<file path="config.mk">
export PLATFORM = ihp-sg13g2
export DESIGN_NAME = gcd_job_sequencer
export DESIGN_NICKNAME = d
export VERILOG_FILES = /design/src/rtl/gcd_job_sequencer.sv
export SDC_FILE = /design/constraint.sdc
export NUM_CORES = 1
export LEC_CHECK = 0
export BUFFER_PORTS_ARGS = -buffer_cell sg13g2_buf_4
export CORE_MARGIN = 25
export CORE_UTILIZATION = 62
export CTS_CLUSTER_DIAMETER = 40
export DETAILED_ROUTE_END_ITERATION = 8
export GPL_TIMING_DRIVEN = 1
export PLACE_DENSITY = 0.87
export SYNTH_ARGS = -nofsm -noshare
export SYNTH_HDL_FRONTEND = slang
export SYNTH_SLANG_ARGS = --single-unit
</file>
<file path="constraint.sdc">
create_clock -name clk -period 1.8 [get_ports clk]
set_input_delay 0 -clock clk [delete_from_list [all_inputs] [get_ports clk]]
set_output_delay 0 -clock clk [all_outputs]
set_load 0.005 [all_outputs]
</file>
<file path="src/rtl/gcd_job_sequencer.sv">
// Queues operand pairs in a small FIFO and runs them one at a time through an external gcd core,
// holding each result (with its operands and RUN-cycle count) until the consumer accepts it.
module gcd_job_sequencer #(
  parameter int unsigned DEPTH = 4,
  parameter int unsigned W     = 8
) (
  input  logic         clk,
  input  logic         rst,
  input  logic         in_valid,
  output logic         in_ready,
  input  logic [W-1:0] in_a,
  input  logic [W-1:0] in_b,
  output logic         core_rst,
  output logic [W-1:0] core_a,
  output logic [W-1:0] core_b,
  input  logic [W-1:0] core_ret,
  input  logic         core_done,
  output logic         out_valid,
  input  logic         out_ready,
  output logic [W-1:0] out_ret,
  output logic [W-1:0] out_a,
  output logic [W-1:0] out_b,
  output logic [15:0]  out_cycles,
  output logic         busy
);

  localparam int unsigned AW = $clog2(DEPTH);

  typedef enum logic [1:0] {StIdle, StLaunch, StRun, StHold} state_e;

  state_e        state;
  logic [W-1:0]  fifo_a [DEPTH];
  logic [W-1:0]  fifo_b [DEPTH];
  logic [AW-1:0] wr_ptr;
  logic [AW-1:0] rd_ptr;
  logic [AW:0]   count;
  logic          full;
  logic          empty;
  logic          push;
  logic          pop;
  logic [W-1:0]  job_a;
  logic [W-1:0]  job_b;
  logic [15:0]   run_cnt;
  logic [15:0]   cnt_inc;

  always_comb begin
    full     = (count == DEPTH[AW:0]);
    empty    = (count == '0);
    in_ready = !full;
    push     = in_valid && in_ready;
    pop      = !empty && ((state == StIdle) || ((state == StHold) && out_ready));
    cnt_inc  = (run_cnt == 16'hFFFF) ? run_cnt : run_cnt + 16'd1;
    core_rst = rst || (state == StLaunch);
    core_a   = job_a;
    core_b   = job_b;
    busy     = (state != StIdle) || !empty;
  end

  // Storage carries no reset; validity is tracked by count alone.
  always_ff @(posedge clk) begin
    if (push) begin
      fifo_a[wr_ptr] <= in_a;
      fifo_b[wr_ptr] <= in_b;
    end
  end

  always_ff @(posedge clk) begin
    if (rst) begin
      wr_ptr <= '0;
      rd_ptr <= '0;
      count  <= '0;
    end else begin
      if (push) wr_ptr <= wr_ptr + 1'b1;
      if (pop)  rd_ptr <= rd_ptr + 1'b1;
      case ({push, pop})
        2'b10:   count <= count + 1'b1;
        2'b01:   count <= count - 1'b1;
        default: count <= count;
      endcase
    end
  end

  always_ff @(posedge clk) begin
    if (rst) begin
      state      <= StIdle;
      job_a      <= '0;
      job_b      <= '0;
      run_cnt    <= '0;
      out_valid  <= 1'b0;
      out_ret    <= '0;
      out_a      <= '0;
      out_b      <= '0;
      out_cycles <= '0;
    end else begin
      case (state)
        StIdle: begin
          if (pop) begin
            job_a   <= fifo_a[rd_ptr];
            job_b   <= fifo_b[rd_ptr];
            run_cnt <= '0;
            state   <= StLaunch;
          end
        end
        StLaunch: state <= StRun;
        StRun: begin
          run_cnt <= cnt_inc;
          // core_done is only trusted here; a stale done lingers through LAUNCH.
          if (core_done) begin
            out_ret    <= core_ret;
            out_a      <= job_a;
            out_b      <= job_b;
            out_cycles <= cnt_inc;
            out_valid  <= 1'b1;
            state      <= StHold;
          end
        end
        StHold: begin
          if (out_ready) begin
            out_valid <= 1'b0;
            if (pop) begin
              job_a   <= fifo_a[rd_ptr];
              job_b   <= fifo_b[rd_ptr];
              run_cnt <= '0;
              state   <= StLaunch;
            end else begin
              state <= StIdle;
            end
          end
        end
        default: state <= StIdle;
      endcase
    end
  end

endmodule

</file>
Yosys cells after proc, flatten, opt, wreduce, memory -nomap -nowiden. Memories as Yosys holds them, arrays and structs flattened. A register that Yosys moved wholly into a read port is not among the register bits. Cells that the tools add are included.

Reductions and logical operators: 20. Mux-type cells: 25. Add/subtract/negate cells: 5. Equal/unequal tests: 10.

Operators by type and width (count): 2-to-1 mux 16 bit (3); case mux 16 bit (3 select lines) (1); 2-to-1 mux 8 bit (4); case mux 8 bit (2 select lines) (2); adder 16 x 1 -> 16 bit (second input constant) (1); equality test 16 bit (second input constant) (1); 2-to-1 mux 2 bit (7); case mux 2 bit (4 select lines) (1); nonzero test 2 bit (4); equality test 2 bit (second input constant) (3); != test 2 bit (second input constant) (3); case mux 3 bit (2 select lines) (1); AND reduction 2 bit (3); AND reduction 3 bit (2); 2-to-1 mux 1 bit (5); adder 2 x 1 -> 2 bit (second input constant) (2); equality test 2 x 1 -> 1 bit (second input constant) (2); adder 3 x 1 -> 3 bit (second input constant) (1); equality test 3 bit (second input constant) (1); logical AND 1 bit (3); logical NOT 3 bit (1); logical OR 1 bit (3); nonzero test 3 bit (1); subtractor 3 x 1 -> 3 bit (second input constant) (1); 3 further kinds (4).

RAM bits: 64. Register bits: 82. Memories kept: 2. Input port bits: 29. Word-level logic and storage cells: 74. Output and inout bits: 60.

Memories: fifo_a (words 4, bits a word 8, rd ports 1, clocked after memory_dff 1, write ports 1, RTL line 32) `logic [W-1:0] fifo_a [DEPTH];`; fifo_b (words 4, bits a word 8, rd ports 1, clocked after memory_dff 1, write ports 1, RTL line 33) `logic [W-1:0] fifo_b [DEPTH];`.

Logic depth before layout (Yosys ltp). Gate-level depths: netlist of run 1.

Depth after elaboration: 7. Mapped depth: 8.

Least setup slack after synthesis of run 1. No wires, ideal clock.

Path type: register to register. Start point: reg run_cnt[1]. End point: reg run_cnt[14]. Stages on the path, launching flop included: 8. Data required time: 1683 ps. Library setup time: 117 ps. Data arrival time: 1052 ps. Path slack: 632 ps. Path through: dfrbpq_1 > buf_8 > nand4_1 > buf_4 > nor4_2 > and2_1 > mux2_1 > and2_1.

Word-level cells in the longest chain between the ends: 3. Elaborated cells on any way between the ends: 4.

Ends and longest elaborated chain: start: declaration (RTL line 43) `logic [15:0] run_cnt;`; start signal: assignment (RTL line 106) `run_cnt <= cnt_inc;`; adder 16 x 1 -> 16 bit / equality test 16 bit (equally long branches) (RTL line 52) `cnt_inc = (run_cnt == 16'hFFFF) ? run_cnt : run_cnt + 16'd1;`; 2-to-1 mux 16 bit (*) (RTL line 52); case mux 16 bit (3 select lines) (*) (RTL line 95) `case (state)`.

Mark *: on every way between the ends. The rest lies on a longest branch, timed or not. A chain may end at the register's enable or synchronous reset.

Final worst setup path of run 1.
Start point: reg run_cnt[0]. End point: reg run_cnt[1].

Same word-level chain as after synthesis.

==> results.yml, run 1 <==
outcome:
  status: "finished, violations left"
  violations: "max-fanout violations"
worst_setup_path:
  worstPathArrival_ps: 1790
  crit_start: "run_cnt[0]$_SDFFE_PP0P_"
  worstSetupPathType: "flip-flop to flip-flop"
  critPathCaptureType: "flip-flop"
  cp-start-kind: "flip-flop"
  worst-path-max-fanout: 8
  worstPathRequired_ps: 2030
  r2r_start: "run_cnt[0]$_SDFFE_PP0P_"
power:
  worst_ir_drop_vdd_mv: 6.07
  power.density_nw_per_um2: 666
  power_w: 0.0112
  power.leakage_nw: 347
clocking:
  clockBufferDepth: 3
  hold_buffers: 29
  cts.sink_count: 148
  h-tree-depth: 5
  clock-root-buffer: "buf_8"
  cts_buffers: 49
  clkSlewWorstSetupHoldPaths_ps: 30
  cts_tree: "done"
  cts_setup_buffers: 0
  cts-resized-gates: 0
  clock_latency_ps: 360
run:
  maxCapViolations: 0
yosys:
  synth_top_area_share_pct: 57.8
  yosysTopAreaCell: "dfrbpq_1"
  yosysWarnings: 1
  synth_seq_cells: 148
  synth_ff_type: "dfrbpq_1"
  synth_cell_types: 34
  avgSynthCellArea_sq_um: 20.1
  yosysSeqAreaShare_pct: 57.8
  synth_area_leaders: "dfrbpq_1 (58%), mux2_1 (10%), nand2_1 (6.0%), mux4_1 (4.9%), a21oi_1 (4.8%)"
  netlist_instances: 624
  synth_area_sq_um: 12500
routing:
  route.detailed.drc: 0
  totalWireLength_mm: 26.9
  vias: 5669
  drtIter0Drc: 466
  drt-pass1-iter-count: 4
  via_per_inst: 5.95
  wl_per_cell_um: 28.3
  postRouteAntennaNets: 0
sta:
  skew_ps: 6.11
  finalCriticalPeriod_ps: 1550
  hold_viol_final: 0
  slew_headroom_pct: 84.0
  drv_fanout: 1
  max_freq_ghz: 0.643
  rsz0062_at_grt: "no"
  worstMarginPinSlew_ps: 402
  setup_viol: 0
  final.period_utilization_pct: 86.4
  drv_slew: 0
  final.setup.tns_ps: 0
floorplanning:
  start_util_pct: 63.3
  die-area_sq_um: 37000
  die_h_um: 192
  n_tap_cell: 0
  rows: 37
  core_area_sq_um: 19800
  ios: 89
  die_w_um: 192
final_layout:
  drive_gt1_share_pct: 15.2
  fin_nets: 972
  layout_common_cells: "dfrbpq_1 (148), tiehi (148), nand2_1 (103)"
  area_growth_pct: 34.4
  n_fill_cell: 584
  antenna_cells: 0
global_route:
  grt_pass1_vias: 5779
  grt_max_degree: 17
  antenna_found_initial: 0
  grtUsageTotal_pct: 9.88
  grt_pass1_wl_mm: 41.6
  overflow: 0
hold_path:
  hold_class: "input pin to flip-flop"
  hp-start: "rst"
placed_design:
  io_buffers: 88
  dpl.hpwl_mm: 18.2
  routabilityCongestion: 0.521
registers in the layout, indices dropped and copies added (netlist names), 3 cells and up, named ones only:
signal and cells:
out_cycles 16, fifo_a 32, core_b 8, out_a 8, run_cnt 16, core_a 8, out_b 8, out_ret 8
fifo_b 32, count 3
path summary, 6_finish.rpt:
path / to / slack (ps) / depth (start not counted)
worst max-delay path: run_cnt[1]$_SDFFE_PP0P_ / 250 / 6
worst min-delay path: out_b[0]$_SDFFE_PP0P_ / 190 / 3
worst max register to register: run_cnt[1]$_SDFFE_PP0P_ / 250 / 6
worst min register to register: out_cycles[14]$_SDFFE_PP0P_ / 300 / 2
kinds of logic (layout without fill, tap and decap cells):
kind of cell              Yosys count  count (layout)  synth area share [%]
DFF                               148             148                  57.8
AOI/OAI and AO/OA                 109             109                  8.07
and+or+nand+nor                   213             213                  13.8
buffers and inverters              58             240                  4.27
muxes                              85              85                  14.8
xor gates and xnor gates           10              10                  1.16
other                               1             148                0.0579
worst max-delay path, cell delays in order (launching register included):
cell,delay (ps)
dfrbpq_1,250
nand4_1,300
or4_1,320
nor2_2,170
buf_1,190
o21ai_1,110
a21oi_1,70
power by group:
part           internal, W  switching, W
Sequential         0.00527      0.000317
Combinational     0.000975      0.000843
Clock              0.00265       0.00118
Total              0.00890       0.00234
Yosys cell counts, types with 2 or more instances:
cell / n
dfrbpq_1: 148
xnor2_1: 7
buf_1: 24
xor2_1: 3
o21ai_1: 36
and2_1: 11
buf_8: 4
nor4_1: 5
or2_1: 4
mux4_1: 16
mux2_1: 69
nand2b_1: 6
and3_1: 3
a22oi_1: 3
nor2_1: 44
nand4_1: 4
nand3b_1: 2
nand2_1: 103
nand3_1: 9
a21o_1: 2
nor2b_1: 4
inv_1: 6
buf_2: 21
nor3_1: 13
buf_4: 3
a21oi_1: 66
layer usage:
layer   wire [um]  vias to the layer above  track usage, %
Metal5         22                        -               0
Metal4       1690                        4           0.961
Metal3       9870                      232            12.7
Metal2      15300                     2633            27.8
Metal1          -                     2800               -
stage by stage:
stage	worst slack, ps	hold WS (ps)	std cells	cell area [sq um]	utilization [%]
floorplan	632	106	771	13600	-
global placement	396	156	863	14800	74.8
detailed placement	311	159	863	14800	74.8
CTS	262	177	953	16900	85.1
global route	132	179	953	16900	85.1
finish	246	188	953	16900	85.1
final cells by class:
class,instances,area (sq um),area share [%]
Clock buffer,49,1500,8.92
Clock inverter,12,65.3,0.387
Timing Repair Buffer,173,2180,13.0
Sequential cell,148,7250,43.0
Inverter,6,32.7,0.194
Multi-Input combinational cell,417,4750,28.2
Tie cell,148,1070,6.37
Power figures use the tool's default switching activity.
==> run 2: changes to the inputs <==
--- a/config.mk
+++ b/config.mk
@@ -12,6 +12,7 @@
 export DETAILED_ROUTE_END_ITERATION = 8
 export GPL_TIMING_DRIVEN = 1
 export PLACE_DENSITY = 0.87
+export SKIP_LAST_GASP = 1
 export SYNTH_ARGS = -nofsm -noshare
 export SYNTH_HDL_FRONTEND = slang
 export SYNTH_SLANG_ARGS = --single-unit
==> constraint.sdc (replaced) <==
create_clock -name clk -period 1.9 [get_ports clk]
set_input_delay 0 -clock clk [delete_from_list [all_inputs] [get_ports clk]]
set_output_delay 0 -clock clk [all_outputs]
set_load 0.005 [all_outputs]
==> run 2 against run 1 <==
The run still ends with max-fanout violations unresolved. Critical path depth unchanged. Design area down 0.11%. Sequential power down 5.7%. Clock skew up 5.1 ps. Maximum frequency down 3.9%. First-iteration DRC count up 8.2%. Sequential cell count unchanged. Non-clock buffer count down 1. Setup slack better by 37 ps. Global-route usage up 0.18 points. Critical path type unchanged. Largest cell class unchanged. Highest routed layer is now Metal4.
==> results.yml, run 2 (synthesis results as in run 1) <==
global_route:
  grtUsageTotal_pct: 10.1
  grt_pass1_wl_mm: 42.2
  grt_pass1_vias: 5837
  grt_max_degree: 17
  overflow: 0
  antenna_found_initial: 0
worst_setup_path:
  crit_start: "count[1]$_SDFFE_PP0P_"
  rr_endpoint: "fifo_b[0][3]$_DFFE_PP_"
  r2r_start: "count[1]$_SDFFE_PP0P_"
  worstPathArrival_ps: 1860
  cp-start-kind: "flip-flop"
  crit_end: "fifo_b[0][3]$_DFFE_PP_"
  worstSetupPathType: "flip-flop to flip-flop"
  worstPathRequired_ps: 2140
  rr_worst_depth: 6
  worst-path-max-fanout: 8
  critPathCaptureType: "flip-flop"
  rrSetupSlack_ps: 280
final_layout:
  drive_gt1_share_pct: 14.9
  antenna_cells: 0
  n_fill_cell: 609
  largest_registers: "fifo_a: 32 flops, fifo_b: 32 flops"
  area_growth_pct: 34.3
  fin_nets: 971
  layout_common_cells: "dfrbpq_1 (148), tiehi (148), nand2_1 (103)"
power:
  combPwrFrac_pct: 16.3
  power.density_nw_per_um2: 632
  netSwitchingFraction_pct: 20.8
  power_frac_seq_pct: 49.5
  p_int_w: 0.00843
  switchingPower_w: 0.00222
  clockPowerShare_pct: 34.1
  worst_ir_drop_vdd_mv: 9.77
  power.leakage_nw: 343
floorplanning:
  die-area_sq_um: 37000
  die_h_um: 192
  ios: 89
  n_tap_cell: 0
  die_w_um: 192
  core_area_sq_um: 19800
  rows: 37
  start_util_pct: 63.3
clocking:
  hold_buffers: 29
  cts_setup_buffers: 0
  cts_buffers: 49
  clock-root-buffer: "buf_8"
  clkSlewWorstSetupHoldPaths_ps: 30
  cts_tree: "done"
  cts.sink_count: 148
  clockBufferDepth: 3
  clock_latency_ps: 370
  cts-resized-gates: 0
  h-tree-depth: 5
routing:
  vias: 5665
  metal2_length_mm: 15.7
  metal4_wirelength_mm: 1.58
  route.detailed.drc: 0
  drt-pass1-iter-count: 4
  drtIter0Drc: 504
  postRouteAntennaNets: 0
  wl_per_cell_um: 28.4
  dr_wl_metal3_mm: 9.76
  via_per_inst: 5.95
  totalWireLength_mm: 27.1
placed_design:
  pre_cts_ws_ps: 398
  dpl.hpwl_mm: 18.5
  io_buffers: 88
  routabilityCongestion: 0.527
outcome:
  status: "finished, violations left"
  violations: "max-fanout violations"
sta:
  max_freq_ghz: 0.618
  slew_headroom_pct: 75.7
  skew_ps: 11.2
  final.setup.tns_ps: 0
  fin_ws_ps: 283
  rsz0062_at_grt: "no"
  worstMarginPinSlew_ps: 610
  hold_viol_final: 0
  setup_viol: 0
  drv_slew: 0
  drv_fanout: 1
  finalCriticalPeriod_ps: 1620
  final.period_utilization_pct: 85.1
hold_path:
  hold_class: "input pin to flip-flop"
run:
  maxCapViolations: 0
run 2: area by class of cell:
type | instances | area [sq um] | area share, %
clock buffers | 49 | 1500 | 8.93
clock inverters | 12 | 65.3 | 0.388
inverters | 6 | 32.7 | 0.194
multi-input cells | 417 | 4750 | 28.2
flip-flops and latches | 148 | 7250 | 43.0
tie cells | 148 | 1070 | 6.38
repair buffers | 172 | 2170 | 12.9
run 2: critical path, stage by stage, from the launching register on:
cell and delay, ps:
dfrbpq_1 230, nor2_1 90, a21oi_2 150, nand2b_1 120, nor2_1 490, buf_1 230
mux2_1 190
run 2: worst min path at each step:
stage | startpoint | end | slack [ps] | cells after the start
2_1_floorplan | core_ret[0] | out_ret[0]$_SDFFE_PP0P_ | 110 | 2
3_3_place_gp | rst | run_cnt[0]$_SDFFE_PP0P_ | 160 | 2
3_5_place_dp | rst | run_cnt[4]$_SDFFE_PP0P_ | 160 | 2
4_1_cts | rst | run_cnt[4]$_SDFFE_PP0P_ | 170 | 3
5_1_grt | rst | run_cnt[4]$_SDFFE_PP0P_ | 160 | 3
6_report | rst | run_cnt[4]$_SDFFE_PP0P_ | 180 | 3
run 2: power groups by stage:
stage / Clock, W / Sequential [W] / Combinational, W
after floorplan: 0 / 0.00518 / 0.00112
after global placement: 0 / 0.00525 / 0.00156
after detailed placement: 0 / 0.00529 / 0.00163
final: 0.00363 / 0.00527 / 0.00174
after CTS: 0.00363 / 0.00527 / 0.00173
after global routing: 0.00380 / 0.00532 / 0.00188
run 2: per-stage QoR:
stage	power [W]	hold WS (ps)	instances	utilization, %	area (sq um)
finish	0.0106	178	952	85.1	16800
global route	0.0110	163	952	85.1	16800
CTS	0.0106	171	952	85.1	16800
detailed placement	0.00691	162	862	74.7	14800
global placement	0.00681	165	862	74.7	14800
floorplan	0.00630	106	771	-	13600
run 2: metal layers:
layer   global-route usage [%]  share of wire, %
Metal3                    12.9                36
Metal2                    28.5                58
Metal5                       0                 0
Metal4                   0.705               5.8
==> run 3: changes to the inputs <==
--- a/config.mk
+++ b/config.mk
@@ -12,6 +12,7 @@
 export DETAILED_ROUTE_END_ITERATION = 8
 export GPL_TIMING_DRIVEN = 1
 export PLACE_DENSITY = 0.87
+export RECOVER_POWER = 50
 export SKIP_LAST_GASP = 1
 export SYNTH_ARGS = -nofsm -noshare
 export SYNTH_HDL_FRONTEND = slang
==> run 3 against run 2 <==
The run still ends with max-fanout violations unresolved. Sequential cell count is the same. Clock skew shrank 1.1 ps. Hold slack lost 4.1 ps. Register-to-register slack is essentially flat. Utilization shrank 0.18 points. Non-clock buffer count is the same. Maximum frequency grew 0.15%. Total power shrank 0.60%. Cell count is the same. Clock power is essentially flat.
==> results.yml, run 3 (synthesis results as in run 1) <==
global_route:
  grt_max_degree: 17
  grtUsageTotal_pct: 10.1
  overflow: 0
  antenna_found_initial: 0
  grt_pass1_vias: 5837
  grt_pass1_wl_mm: 42.2
sta:
  final.setup.tns_ps: 0
  skew_ps: 10.1
  finalCriticalPeriod_ps: 1610
  hold_slack_ps: 174
  drv_fanout: 1
  worstMarginPinSlew_ps: 611
  rsz0062_at_grt: "no"
  setup_viol: 0
  max_freq_ghz: 0.619
  fin_ws_ps: 285
  slew_headroom_pct: 75.6
  hold_viol_final: 0
  drv_slew: 0
  final.period_utilization_pct: 85.0
power:
  clockPowerShare_pct: 34.3
  power.leakage_nw: 333
  power.density_nw_per_um2: 629
  power_frac_seq_pct: 49.7
  worst_ir_drop_vdd_mv: 9.78
  power_w: 0.0106
  switchingPower_w: 0.00219
  combPwrFrac_pct: 16.0
  p_int_w: 0.00839
  netSwitchingFraction_pct: 20.7
final_layout:
  area_growth_pct: 34.0
  drive_gt1_share_pct: 8.61
  fin_nets: 971
  n_fill_cell: 614
  antenna_cells: 0
  fin_cells: 952
  largest_registers: "fifo_a: 32 flops, fifo_b: 32 flops"
  layout_common_cells: "dfrbpq_1 (148), tiehi (148), nand2_1 (103)"
worst_setup_path:
  crit_start: "count[1]$_SDFFE_PP0P_"
  r2r_start: "count[1]$_SDFFE_PP0P_"
  worst-path-max-fanout: 8
  critPathCaptureType: "flip-flop"
  worstSetupPathType: "flip-flop to flip-flop"
  worstPathRequired_ps: 2140
  worstPathArrival_ps: 1860
  cp-start-kind: "flip-flop"
outcome:
  status: "finished, violations left"
  violations: "max-fanout violations"
routing:
  vias: 5682
  postRouteAntennaNets: 0
  drtIter0Drc: 512
  route.detailed.drc: 0
  drt-pass1-iter-count: 5
  wl_per_cell_um: 28.4
  totalWireLength_mm: 27.0
  via_per_inst: 5.97
floorplanning:
  rows: 37
  core_area_sq_um: 19800
  die_h_um: 192
  ios: 89
  n_tap_cell: 0
  start_util_pct: 63.3
  die-area_sq_um: 37000
  die_w_um: 192
run:
  maxCapViolations: 0
hold_path:
  hp-start: "rst"
  hold_class: "input pin to flip-flop"
clocking:
  cts_tree: "done"
  cts_setup_buffers: 0
  cts-resized-gates: 0
  cts_buffers: 49
  h-tree-depth: 5
  clock-root-buffer: "buf_8"
  clock_latency_ps: 370
  clkSlewWorstSetupHoldPaths_ps: 30
  clockBufferDepth: 3
  hold_buffers: 29
  cts.sink_count: 148
placed_design:
  post-place-cells: 862
  dpl.hpwl_mm: 18.5
  io_buffers: 88
  routabilityCongestion: 0.527
  pre_cts_ws_ps: 398
==> run 3: cell count changes in the layout (fill, tap and decap cells not counted) <==
cell and change:
dlygate4sd2_1 +55, buf_1 +5, buf_4 -60
==> run 3: metrics by stage <==
step | instance area, sq um | util (%)
final | 16800 | 84.9
after global routing | 16800 | 84.9
after CTS | 16800 | 85.1
after detailed placement | 14800 | 74.7
after global placement | 14800 | 74.7
after floorplan | 13600 | -
==> run 3: routing by layer <==
layer	track usage (%)	routed length, um
Metal5	0	30
Metal4	0.705	1690
Metal3	12.9	9690
Metal2	28.5	15600
==> run 3: power groups by stage <==
stage / combinational, W / sequential (W) / clock (W)
detailed placement: 0.00163 / 0.00529 / 0
floorplan: 0.00112 / 0.00518 / 0
CTS: 0.00173 / 0.00527 / 0.00363
global placement: 0.00156 / 0.00525 / 0
global route: 0.00184 / 0.00530 / 0.00380
finish: 0.00169 / 0.00526 / 0.00363
==> run 3: area by class of cell <==
class                   instances  area, sq um  share of cell area, %
multi-input cells             417         4750                   28.3
repair buffers                172         2130                   12.7
clock buffers                  49         1500                   8.95
flip-flops and latches        148         7250                   43.1
clock inverters                12         65.3                  0.389
inverters                       6         32.7                  0.194
tie cells                     148         1070                   6.39
==> run 3: critical path: stages, from the launching register on <==
cell	delay (ps)
dfrbpq_1	230
nor2_1	90
a21oi_2	150
nand2b_1	120
nor2_1	490
buf_1	230
mux2_1	190
==> run 3: path summary, 6_finish.rpt <==
| path | endpoint | depth (start not counted) | slack, ps |
|---|---|---|---|
| setup / recovery | fifo_b[0][3]$_DFFE_PP_ | 6 | 290 |
| hold / removal | run_cnt[4]$_SDFFE_PP0P_ | 3 | 170 |
| setup reg to reg | fifo_b[0][3]$_DFFE_PP_ | 6 | 290 |
| hold reg to reg | out_cycles[14]$_SDFFE_PP0P_ | 2 | 290 |
